<file path="src/rtl/sfp_xchg_ctrl.sv">
// -----------------------------------------------------------------------------
// sfp_xchg_ctrl
//
// Per-core controller that swaps SFP partial sums with the partner core of a
// dual-core chip and hands the combined normalisation total back to the core.
//
// There are two independent halves:
//   * Sender: latches the local sum and offers it to the partner with a
//     4-phase req/ack handshake (req up, ack up, req down, ack down).
//   * Receiver: answers the partner's 4-phase handshake. It captures the
//     partner's sum one cycle after seeing req, so the bits that crossed
//     through the 2-flop synchronisers have settled.
// When both halves have finished (S_DONE and R_DONE), the controller registers
// local + remote, pulses sum_total_valid for one cycle, bumps xchg_cnt, and
// returns both halves to IDLE in the same cycle. Either half may finish first;
// the finished half waits in its DONE state.
//
// Handshake semantics (both directions):
//   The sender raises req only after its data is latched, and the data does
//   not change while req is high. The receiver raises ack only after it has
//   captured the data. The sender drops req only after it sees ack. The
//   receiver drops ack only after it sees req low. A new offer may start only
//   after the sender has seen ack low.
//
// Ports:
//   clk, reset         core clock, synchronous active-high reset
//   sum_local_in/valid local SFP sum with one-cycle strobe
//   sfp_sum_out        held local sum towards the partner (via sync)
//   req_out / ack_in   sender side of the handshake
//   sfp_sum_in         partner sum (already synchronised)
//   req_in / ack_out   receiver side of the handshake
//   sum_total/_valid   local + remote total, one-cycle strobe
//   busy               some half of the exchange is not idle
//   overrun            sticky: local strobe arrived while sender was busy
//   xchg_cnt           completed exchanges, wraps
//   sender_state       sender FSM state (debug observation)
//   receiver_state     receiver FSM state (debug observation)
// -----------------------------------------------------------------------------
module sfp_xchg_ctrl #(
    parameter int bw_psum = 20,
    parameter int cnt_bw  = 8
) (
    input  logic                 clk,
    input  logic                 reset,
    input  logic [bw_psum+3:0]   sum_local_in,
    input  logic                 sum_local_valid,
    output logic [bw_psum+3:0]   sfp_sum_out,
    output logic                 req_out,
    input  logic                 ack_in,
    input  logic [bw_psum+3:0]   sfp_sum_in,
    input  logic                 req_in,
    output logic                 ack_out,
    output logic [bw_psum+4:0]   sum_total,
    output logic                 sum_total_valid,
    output logic                 busy,
    output logic                 overrun,
    output logic [cnt_bw-1:0]    xchg_cnt,
    output logic [1:0]           sender_state,
    output logic [1:0]           receiver_state
);

    localparam int SW = bw_psum + 4;

    typedef enum logic [1:0] {
        S_IDLE = 2'd0,
        S_REQ  = 2'd1,
        S_REL  = 2'd2,
        S_DONE = 2'd3
    } s_state_t;

    typedef enum logic [1:0] {
        R_IDLE   = 2'd0,
        R_SETTLE = 2'd1,
        R_ACK    = 2'd2,
        R_DONE   = 2'd3
    } r_state_t;

    s_state_t        s_state;
    r_state_t        r_state;
    logic [SW-1:0]   remote_sum;
    logic            complete;

    // Both halves have finished their handshakes this cycle.
    assign complete = (s_state == S_DONE) && (r_state == R_DONE);

    assign sender_state   = s_state;
    assign receiver_state = r_state;

    always_ff @(posedge clk) begin
        if (reset) begin
            s_state         <= S_IDLE;
            r_state         <= R_IDLE;
            sfp_sum_out     <= '0;
            req_out         <= 1'b0;
            ack_out         <= 1'b0;
            remote_sum      <= '0;
            sum_total       <= '0;
            sum_total_valid <= 1'b0;
            busy            <= 1'b0;
            overrun         <= 1'b0;
            xchg_cnt        <= '0;
        end else begin
            sum_total_valid <= 1'b0;

            // busy tracks the states being entered at this edge, so it
            // reads high from the same cycle a half leaves IDLE and drops
            // together with the completion. Completion is the only way
            // back to IDLE outside reset.
            busy <= !complete &&
                    ((s_state != S_IDLE) || (r_state != R_IDLE) ||
                     sum_local_valid || req_in);

            // A strobe the sender cannot take is dropped; the held value
            // is left alone and the error is remembered until reset.
            if (sum_local_valid && (s_state != S_IDLE)) begin
                overrun <= 1'b1;
            end

            if (complete) begin
                sum_total       <= {1'b0, sfp_sum_out} + {1'b0, remote_sum};
                sum_total_valid <= 1'b1;
                xchg_cnt        <= xchg_cnt + 1'b1;
                s_state         <= S_IDLE;
                r_state         <= R_IDLE;
            end else begin
                // ---------------- sender ----------------
                case (s_state)
                    S_IDLE: begin
                        if (sum_local_valid) begin
                            sfp_sum_out <= sum_local_in;
                            req_out     <= 1'b1;
                            s_state     <= S_REQ;
                        end
                    end
                    S_REQ: begin
                        if (ack_in) begin
                            req_out <= 1'b0;
                            s_state <= S_REL;
                        end
                    end
                    S_REL: begin
                        if (!ack_in) begin
                            s_state <= S_DONE;
                        end
                    end
                    S_DONE: begin
                        // Wait for the receiver half to finish.
                    end
                    default: s_state <= S_IDLE;
                endcase

                // ---------------- receiver ----------------
                case (r_state)
                    R_IDLE: begin
                        if (req_in) begin
                            r_state <= R_SETTLE;
                        end
                    end
                    R_SETTLE: begin
                        // One cycle after req was seen the synchronised data
                        // bits have had time to settle.
                        remote_sum <= sfp_sum_in;
                        ack_out    <= 1'b1;
                        r_state    <= R_ACK;
                    end
                    R_ACK: begin
                        if (!req_in) begin
                            ack_out <= 1'b0;
                            r_state <= R_DONE;
                        end
                    end
                    R_DONE: begin
                        // req_in is ignored here: one acceptance per exchange.
                    end
                    default: r_state <= R_IDLE;
                endcase
            end
        end
    end

endmodule
</file>
<file path="config.mk">
export PLATFORM = asap7
export DESIGN_NAME = sfp_xchg_ctrl
export DESIGN_NICKNAME = d
export VERILOG_FILES = /design/src/rtl/sfp_xchg_ctrl.sv
export SDC_FILE = /design/constraint.sdc
export NUM_CORES = 1
export LEC_CHECK = 0
export ABC_AREA = 1
export ABC_CLOCK_PERIOD_IN_PS = 254
export BUFFER_PORTS_ARGS = -buffer_cell BUFx2_ASAP7_75t_R
export CAP_MARGIN = 0
export CORE_MARGIN = 2
export CORE_UTILIZATION = 35
export CORNER = TC
export CTS_BUF_LIST = BUFx16f_ASAP7_75t_R
export DETAILED_ROUTE_END_ITERATION = 6
export MAX_ROUTING_LAYER = M5
export PLACE_DENSITY_LB_ADDON = 0.3
export SETUP_SLACK_MARGIN = 30.0
export SYNTH_ARGS = -nofsm -noshare
export SYNTH_HDL_FRONTEND = slang
export SYNTH_SLANG_ARGS = --single-unit
</file>
<file path="constraint.sdc">
# times in ps, capacitances in fF
create_clock -name clk -period 254 [get_ports clk]
set_input_delay 50.8 -clock clk [delete_from_list [all_inputs] [get_ports clk]]
set_output_delay 50.8 -clock clk [all_outputs]
set_load 1 [all_outputs]
</file>
==> out/qor.yml, run 1 <==
logic_synthesis:
  synth_top_area_frac: 0.323
  syn-num-nets: 717
  avgSynthCellArea_um2: 0.122
  yosys.area_share.simple: 0.191
  syn_area_um2: 81.2
  netlist_instances: 663
  ys_seq_elements: 90
  synth_warnings: 1
  yosys.area.top_type: "DFFHQNx1"
  ys.flop_type: "DFFHQNx1"
  synth_comb_area_leader: "compound AO/OA/AOI/OAI gates"
  yosysSeqAreaShare: 0.323
  synth.area.top_cells: "DFFHQNx1 (32%), OA21x2 (10%), AOI21x1 (6.9%)"
  ys_types: 39
  postSynth.asyncResetShare: 0
  synth-compound-area-share: 0.301
  synth_commonest_cells: "INVx1 (114), DFFHQNx1 (90), OA21x2 (80), NOR2x1 (57), NAND2x1 (50)"
  synth_xor_area_frac: 0.0913
  synthMostInstantiatedCell: "INVx1"
  synth-adder-area-share: 0.00736
global_routing:
  grtUsageTotal: 0.0845
  gr-total-overflow: 0
  grt_max_degree: 30
  first_global_vias: 5818
  grt_pass1_wl_um: 3040
sta:
  slew_headroom: 0.762
  whs_ps: 24.1
  worstMarginPinSlew_ps: 76.1
  fmax_mhz: 3710
  fin_crit_sh: 1.06
  finalHoldViolCount: 0
  setup_viol: 18
  rsz0062_at_grt: "true"
  post-route-min-period_ps: 270
  slew_violations: 0
  fin_worst_skew_ps: 4.44
  setup_slack_ps: -15.5
place:
  place.gp.congestion: 0.602
  dp_cells: 979
  post-dp-hpwl_um: 1670
  portBuffers: 118
  dpl_cell_area_um2: 102
final_layout:
  nets: 957
  fin_area_um2: 111
  synthToLayoutAreaGrowth_pct: 36.5
  n_antenna_cell: 0
  drive_above_1_share: 0.528
  nFillCells: 1189
  fin_util: 0.492
  multi_input_comb_area_um2: 49.3
  layoutNonFillerInstCount: 1018
  final-seq-area_um2: 26.3
hold_path:
  whs_endpoint: "sfp_sum_out[2]"
  hold-path-cell-count: 2
  hold_start: "sum_local_in[2]"
  hold_class: "input port to flip-flop"
routing:
  drc: 0
  viasPerCell: 6.06
  ant_nets: 0
  drtPass1Iterations: 4
  drt-total-wl_um: 1980
  num_vias: 6174
  routedWlPerCell_um: 1.95
  drtIter0Drc: 118
setup_path:
  critPathRequiredTime_ps: 289
  cp-end-kind: "flip-flop"
  r2r-end: "sum_total[16]"
  worstRegToRegCells: 7
  critPathKind: "flip-flop to flip-flop"
  r2r-start: "sfp_sum_out[12]"
  cp-start-kind: "flip-flop"
  crit_path_max_fanout: 4
  worst_ep_arrival_time_ps: 304
  rrSetupSlack_ps: -16
floorplanning:
  die_height_um: 19.2
  core-area_um2: 225
  io_pins: 119
  die_area_um2: 370
  dieWidth_um: 19.2
  row_count: 55
  initial_utilization: 0.360
clock_tree:
  holdBufCountCts: 0
  cts-root-buf: "BUFx16f"
  cts_sinks: 90
  tritoncts: "done"
  clock_latency_ps: 49
  clk_path_buf_depth: 2
  cts_buffers: 9
  clk_pin_slew_ps: 13
  h-tree-depth: 3
power:
  p_total_mw: 1.38
  power_density_nw_per_um2: 12500
  irDropWorstVdd_mv: 4.90
  leakage_nw: 116
flow_run:
  cap_violations: 0
outcome:
  violations: "setup timing"
  status: "finished with violations"
[cells in the final DEF (no fill, tap or decap), types with 2 or more instances in the layout]
| master | n |
|---|---|
| NOR2x2 | 12 |
| INVx5 | 2 |
| XOR2x2 | 33 |
| INVx2 | 18 |
| NOR3x1 | 4 |
| INVx4 | 3 |
| AO21x1 | 19 |
| OA211x2 | 6 |
| OAI21x1 | 48 |
| AO22x2 | 2 |
| BUFx3 | 109 |
| NAND2x1 | 41 |
| AO32x1 | 3 |
| DFFHQNx2 | 2 |
| BUFx12f | 3 |
| BUFx6f | 25 |
| NOR2x1 | 51 |
| AND2x4 | 6 |
| DFFHQNx1 | 88 |
| AOI21x1 | 48 |
| BUFx2 | 111 |
| MAJx2 | 3 |
| OR3x1 | 5 |
| INVx3 | 4 |
| AND3x4 | 3 |
| NAND2x2 | 13 |
| BUFx16f | 10 |
| OAI22x1 | 9 |
| AND3x1 | 7 |
| AO22x1 | 5 |
| AND2x2 | 18 |
| XNOR2x2 | 11 |
| OA21x2 | 80 |
| INVx1 | 97 |
[flip-flops by register name, indices dropped and copies added, names as in the netlist]
signal,cells
ack_out,1
sum_total,25
sum_total_valid,1
sfp_sum_out,24
remote_sum,24
sender_state,2
receiver_state,2
req_out,1
xchg_cnt,8
busy,1
overrun,1
[where the power goes]
part           internal, mW  leakage, nW  total, mW  switching, mW
sequential            0.462         20.2      0.491         0.0292
combinational         0.224         89.8      0.423          0.198
clock                 0.282         5.74      0.468          0.186
[worst max-delay path, stage by stage, from the launching register on]
cell,delay [ps]
DFFHQNx1,68
XOR2x2,50
NAND2x2,16
OR3x2,42
OAI21x1,18
AOI21x1,17
XOR2x1,28
OAI21x1,13
[routing by layer]
metal / up-vias / routed length [um] / global-route usage
M1: 2604 / - / -
M2: 3225 / 884 / 0.158
M3: 271 / 823 / 0.111
M4: 74 / 159 / 0.0239
M5: 0 / 115 / 0.0275
M6: 0 / 0 / -
M7: - / 0 / -
[final cells by class]
type	count	share of cell area
tap	110	0.0290
clock buffer	10	0.0290
inverter	120	0.0520
timing repair buffer	248	0.199
sequential	90	0.237
multi-input combinational	434	0.445
clock inverter	6	0.00869
[how the worst max path moves through the flow]
stage          slack (ps)       startpoint  cells past startpoint             to
3_5_place_dp          -17   sfp_sum_out[4]                      8  sum_total[22]
4_1_cts               -15   remote_sum[12]                      9  sum_total[21]
3_3_place_gp          -15   remote_sum[12]                      9  sum_total[21]
2_1_floorplan         -18    remote_sum[0]                     10  sum_total[20]
5_1_grt               -25   remote_sum[12]                      9  sum_total[21]
6_report              -16  sfp_sum_out[12]                      7  sum_total[16]
[through the flow]
step | setup TNS (ps) | worst slack [ps]
final | -162 | -15.5
after global placement | -142 | -15.3
after CTS | -125 | -15.3
after detailed placement | -171 | -16.8
after global routing | -333 | -24.5
after floorplan | -85.7 | -18.2
[repair_timing]
action,in CTS,in global routing
pin swaps,20,22
resized for setup,33,36
setup buffers,12,9
endpoints found under the setup margin,37,64
gates cloned,2,0
[cell families after synthesis]
group	after synthesis
fa+ha+maj	4
compound gates	221
xor+xnor	46
buf+inv	139
simple gates	163
flops	90
Note: power is estimated with default switching activity, not from simulation.
==> run 2, diff against run 1 <==
--- a/config.mk
+++ b/config.mk
@@ -5,7 +5,6 @@
 export SDC_FILE = /design/constraint.sdc
 export NUM_CORES = 1
 export LEC_CHECK = 0
-export ABC_AREA = 1
 export ABC_CLOCK_PERIOD_IN_PS = 254
 export BUFFER_PORTS_ARGS = -buffer_cell BUFx2_ASAP7_75t_R
 export CAP_MARGIN = 0
==> run 2 against run 1 <==
Net effect:
- the flow still finishes with violations (setup timing)
- clock skew is 0.29 ps higher
- power is 0.48% lower
- hold slack better by 0.64 ps
- fmax is 22% lower
- critical path type unchanged
- highest routed layer unchanged
==> out/qor.yml, run 2 <==
sta:
  setup_slack_ps: -93.6  # -78.1 ps
  finalHoldViolCount: 0  # unchanged
  fin_worst_skew_ps: 4.73  # +0.288 ps
  worstMarginPinSlew_ps: 68.9  # -7.18 ps
  fmax_mhz: 2880  # -22%
  setup_viol: 23  # +5
  rsz0062_at_grt: "true"
  slew_violations: 0  # unchanged
  slew_headroom: 0.785  # +0.0224
  post-route-min-period_ps: 348  # +78.1 ps
  fin_crit_sh: 1.37  # +0.307
logic_synthesis:
  synth.area.top_cells: "DFFHQNx1 (34%), OA211x2 (11%), NAND2x1 (8.6%)"
  ys.flop_type: "DFFHQNx1"
  postSynth.asyncResetShare: 0  # unchanged
  synth_commonest_cells: "DFFHQNx1 (90), NAND2x1 (75), INVx1 (74), OA211x2 (71), OR2x2 (30)"
  syn-num-nets: 643  # -10%
  yosys.area.top_type: "DFFHQNx1"
  synth_top_area_frac: 0.343  # +0.0198
  yosysSeqAreaShare: 0.343  # +0.0198
  netlist_instances: 589  # -11%
  synth_warnings: 1  # unchanged
  avgSynthCellArea_um2: 0.130  # +6.1%
  synthMostInstantiatedCell: "DFFHQNx1"
  ys_seq_elements: 90  # unchanged
  syn_area_um2: 76.5  # -5.8%
  ys_types: 34  # -13%
final_layout:
  layoutNonFillerInstCount: 966  # -5.1%
  synthToLayoutAreaGrowth_pct: 41.9
  fin_area_um2: 109  # -2.0%
  final_common_cell: "BUFx3"
  nets: 907  # -5.2%
  layout_common_cells: "BUFx3 (150), BUFx2 (107), DFFHQNx1 (90)"
  largest_reg_flops: 25  # unchanged
  nFillCells: 1067  # -10%
  drive_above_1_share: 0.660  # +0.132
  n_antenna_cell: 0  # unchanged
  largest_register: "sum_total"
  reg_top3: "sum_total: 25 flops, remote_sum: 24 flops, sfp_sum_out: 24 flops"
setup_path:
  worst_ep_arrival_time_ps: 381  # +77 ps
  cp-end-kind: "flip-flop"
  critPathRequiredTime_ps: 287  # -2 ps
  crit_path_max_fanout: 3  # -1
  cp-start-kind: "flip-flop"
  critPathKind: "flip-flop to flip-flop"
place:
  portBuffers: 118  # unchanged
  dpl_cell_area_um2: 97.9  # -3.9%
  dp_cells: 915  # -6.5%
  place.gp.congestion: 0.618  # +2.6%
  post-dp-hpwl_um: 1560  # -6.2%
routing:
  drt-total-wl_um: 2050  # +3.4%
  viasPerCell: 6.45  # +6.4%
  drtPass1Iterations: 4  # unchanged
  drc: 0  # unchanged
  drtIter0Drc: 76  # -36%
  routedWlPerCell_um: 2.12  # +9.0%
  num_vias: 6232  # +0.94%
  ant_nets: 0  # unchanged
clock_tree:
  cts_buffers: 9  # unchanged
  h-tree-depth: 3  # unchanged
  clock_latency_ps: 49  # about the same
  clk_pin_slew_ps: 13  # about the same
  cts-root-buf: "BUFx16f"
  tritoncts: "done"
  cts_sinks: 90  # unchanged
  clk_path_buf_depth: 2  # unchanged
power:
  leakage_nw: 117  # +1.2%
  p_total_mw: 1.38  # -0.48%
  irDropWorstVdd_mv: 4.96  # +1.3%
  power_density_nw_per_um2: 12700  # +1.6%
global_routing:
  grt_pass1_wl_um: 3050  # +0.56%
  first_global_vias: 5992  # +3.0%
  grtUsageTotal: 0.0886  # +0.00414
  grt_max_degree: 54  # +80%
  gr-total-overflow: 0  # unchanged
hold_path:
  hold_class: "input port to flip-flop"
flow_run:
  cap_violations: 0  # unchanged
floorplanning:
  die_height_um: 18.8  # -2.3%
  dieWidth_um: 18.8  # -2.3%
  row_count: 54  # -1.8%
  die_area_um2: 353  # -4.6%
  initial_utilization: 0.357  # -0.00304
  io_pins: 119  # unchanged
  core-area_um2: 214  # -5.0%
outcome:
  status: "finished with violations"
  violations: "setup timing"
==> run 2: area by class of cell <==
type / instances / area, um2 / area share
inverter: 74 / 3.54 / 0.0326
tap: 108 / 3.15 / 0.0290
clock buffer: 9 / 2.89 / 0.0266
multi-input combinational: 394 / 46.3 / 0.426
clock inverter: 7 / 0.860 / 0.00793
timing repair buffer: 284 / 25.6 / 0.236
sequential: 90 / 26.2 / 0.242
==> run 2: where the power goes <==
group	internal, mW	switching, mW
Clock	0.258	0.187
Sequential	0.462	0.0247
Combinational	0.255	0.188
==> run 2: critical path: stages (launching register included) <==
cell      delay [ps]
DFFHQNx1          57
NOR2x1            21
FAx1              27
MAJx2             36
OA211x2           34
OR4x1             37
OA211x2           41
OA211x2           34
XOR2x2            28
OAI22x1           14
==> run 2: worst paths after layout <==
path	startpoint	end	slack, ps	cells after the start
min reg2reg	sum_total[14]	sum_total[14]	53	1
max	remote_sum[0]	sum_total[22]	-94	9
min	reset	sum_total[24]	25	2
max reg2reg	remote_sum[0]	sum_total[22]	-94	9
==> run 2: cells by family (layout without fill, tap and decap cells) <==
kind of cell,Yosys count,after routing,share of synthesized area
compound gates,146,146,0.232
simple gates,179,179,0.213
xor+xnor,49,49,0.103
flops,90,90,0.343
buf+inv,105,374,0.0732
fa+ha+maj,20,20,0.0353
==> run 2: timing repair <==
item | CTS | global route
setup endpoints to repair | 63 | 91
hold buffers | 0 | 0
gates cloned | 3 | 3
setup buffers | 17 | 12
resized for setup | 59 | 38
pin swaps | 39 | 38
==> run 2: routing by layer <==
metal  vias up  wire length (um)  GRT usage
M1        2532                 -          -
M2        3315               827      0.160
M3         333               923      0.128
M4          52               245     0.0282
M5           0                54     0.0161
M6           0                 0          -
M7           -                 0          -
==> run 2: metrics by stage <==
stage               utilization  setup slack, ps  TNS [ps]  hold slack (ps)
global placement          0.457            -95.5     -1329             52.4
detailed placement        0.457            -95.0     -1365             53.0
floorplan                     -            -99.8     -1143             50.5
CTS                       0.494            -94.7     -1381             21.2
global route              0.507             -102     -1642             23.6
finish                    0.507            -93.6     -1452             24.7
==> run 3, diff against run 2 <==
--- a/config.mk
+++ b/config.mk
@@ -8,8 +8,10 @@
 export ABC_CLOCK_PERIOD_IN_PS = 254
 export BUFFER_PORTS_ARGS = -buffer_cell BUFx2_ASAP7_75t_R
 export CAP_MARGIN = 0
+export CELL_PAD_IN_SITES_DETAIL_PLACEMENT = 0
+export CELL_PAD_IN_SITES_GLOBAL_PLACEMENT = 2
 export CORE_MARGIN = 2
-export CORE_UTILIZATION = 35
+export CORE_UTILIZATION = 33
 export CORNER = TC
 export CTS_BUF_LIST = BUFx16f_ASAP7_75t_R
 export DETAILED_ROUTE_END_ITERATION = 6
==> run 3 against run 2 <==
Net effect:
- the run still ends with setup timing unresolved
- register-to-register slack got worse by 5 ps
- global-route usage down 0.22 points
- combinational power fell by 2%
- setup slack worse by 4.9 ps
- utilization is 1.9 points lower
- non-clock buffer count rose by 5
- critical path type unchanged
- critical endpoint unchanged
==> out/qor.yml, run 3 (same netlist as run 2, synthesis figures left out) <==
global_routing:
  gr-total-overflow: 0  # unchanged
  grtUsageTotal: 0.0865  # -0.00216
  first_global_vias: 5965  # -0.45%
  grt_pass1_wl_um: 3110  # +1.9%
  grt_max_degree: 37  # -31%
outcome:
  violations: "setup timing"
  status: "finished with violations"
final_layout:
  nFillCells: 1179  # +10%
  final-seq-area_um2: 26.2  # unchanged
  drive_above_1_share: 0.644  # -0.0154
  layoutNonFillerInstCount: 973  # +0.72%
  synthToLayoutAreaGrowth_pct: 43.2
  final_common_cell: "BUFx3"
  nets: 912  # +0.55%
  reg_top3: "sum_total: 25 flops, remote_sum: 24 flops, sfp_sum_out: 24 flops"
  largest_register: "sum_total"
  fin_util: 0.488  # -0.0189
  largest_reg_flops: 25  # unchanged
  multi_input_comb_area_um2: 45.3  # -2.0%
  layout_common_cells: "BUFx3 (151), BUFx2 (105), DFFHQNx1 (90)"
  n_antenna_cell: 0  # unchanged
  fin_area_um2: 110  # +0.94%
routing:
  drtPass1Iterations: 4  # unchanged
  routedWlPerCell_um: 2.12  # about the same
  drt-total-wl_um: 2070  # +0.78%
  ant_nets: 0  # unchanged
  viasPerCell: 6.45  # about the same
  drtIter0Drc: 100  # +32%
  route.layer.m2.wl_um: 800  # -3.3%
  m4WireLength_um: 147  # -40%
  dr_wl_m3_um: 1020  # +11%
  drc: 0  # unchanged
  num_vias: 6279  # +0.75%
sta:
  fmax_mhz: 2840  # -1.4%
  rsz0062_at_grt: "true"
  fin_crit_sh: 1.39  # +0.0193
  worstMarginPinSlew_ps: 75.1  # +6.25 ps
  setup-tns-final_ps: -1470  # -17.9 ps
  setup_slack_ps: -98.6  # -4.91 ps
  fin_worst_skew_ps: 5.95  # +1.22 ps
  post-route-min-period_ps: 353  # +4.91 ps
  finalHoldViolCount: 0  # unchanged
  whs_ps: 24.3  # -0.403 ps
  slew_headroom: 0.765  # -0.0195
  setup_viol: 25  # +8.7%
  slew_violations: 0  # unchanged
clock_tree:
  clock_latency_ps: 51  # about the same
  cts_sinks: 90  # unchanged
  clk_pin_slew_ps: 16  # +4 ps
  tritoncts: "done"
  h-tree-depth: 3  # unchanged
  clk_path_buf_depth: 2  # unchanged
  cts_buffers: 9  # unchanged
  cts-root-buf: "BUFx16f"
power:
  p_total_mw: 1.44  # +4.8%
  leakage_nw: 119  # +1.9%
  irDropWorstVdd_mv: 5.56  # +12%
  power_density_nw_per_um2: 13200  # +3.8%
setup_path:
  cp-end-kind: "flip-flop"
  worst_ep_arrival_time_ps: 386  # +5 ps
  r2r-end: "sum_total[22]"
  cp-start-kind: "flip-flop"
  crit_path_max_fanout: 3  # unchanged
  rrSetupSlack_ps: -99  # -5 ps
  worstRegToRegCells: 9  # unchanged
  critPathKind: "flip-flop to flip-flop"
  r2r-start: "sfp_sum_out[0]"
  critPathRequiredTime_ps: 288  # about the same
place:
  place.gp.congestion: 0.626  # +1.3%
  portBuffers: 118  # unchanged
  dp_cells: 914  # -0.11%
  post-dp-hpwl_um: 1590  # +1.9%
  dpl_worst_slack_ps: -106  # -11.3 ps
  dpl_cell_area_um2: 97.6  # -0.27%
floorplanning:
  io_pins: 119  # unchanged
  row_count: 55  # +1.9%
  die_area_um2: 370  # +4.8%
  core-area_um2: 225  # +4.8%
  initial_utilization: 0.341  # -0.0165
  dieWidth_um: 19.2  # +2.4%
  die_height_um: 19.2  # +2.4%
hold_path:
  hold_start: "reset"
  hold_class: "input port to flip-flop"
  hold-path-cell-count: 2  # unchanged
  whs_endpoint: "req_out"
flow_run:
  cap_violations: 0  # unchanged
run 3: cell count changes in the layout (fill, tap and decap cells not counted), moves of 3 or more:
cell	delta
NAND2x1	+16
NAND2x2	-16
BUFx6f	+10
INVx2	-3
INVx5	-3
run 3: cell type report:
cell class | count | share of cell area
clock buffer | 11 | 0.0322
clock inverter | 5 | 0.0133
inverter | 74 | 0.0327
multi-input combinational | 394 | 0.414
sequential | 90 | 0.240
tap | 110 | 0.0293
timing repair buffer | 289 | 0.239
run 3: critical path: stages, from the launching register on:
cell	delay, ps
DFFHQNx1	56
NOR2x1	19
FAx1	28
MAJx2	36
OA211x2	36
OR4x1	39
OA211x2	42
OA211x2	34
XOR2x2	28
OAI22x1	14
run 3: where the power goes:
group | internal (mW) | leakage (nW) | switching, mW
Clock | 0.314 | 6.49 | 0.209
Sequential | 0.461 | 20.1 | 0.0246
Combinational | 0.254 | 92.8 | 0.180
run 3: routing by layer:
metal | global-route usage | part of all wire
M6 | - | 0
M7 | - | 0
M2 | 0.137 | 0.39
M3 | 0.139 | 0.49
M4 | 0.0238 | 0.071
M5 | 0.0235 | 0.047
run 3: how the worst max path moves through the flow:
stage	startpoint	to	slack, ps
2_1_floorplan	sfp_sum_out[0]	sum_total[22]	-100
3_3_place_gp	remote_sum[1]	sum_total[22]	-98
3_5_place_dp	remote_sum[1]	sum_total[22]	-106
4_1_cts	sfp_sum_out[0]	sum_total[22]	-103
5_1_grt	sfp_sum_out[0]	sum_total[22]	-105
6_report	sfp_sum_out[0]	sum_total[22]	-99
run 3: timing repair:
item | in CTS | in global routing
setup endpoints to repair | 62 | 72
cloned | 2 | 4
resized for setup | 53 | 39
setup buffers | 21 | 16
pin swaps | 41 | 38
hold buffers | 0 | 0
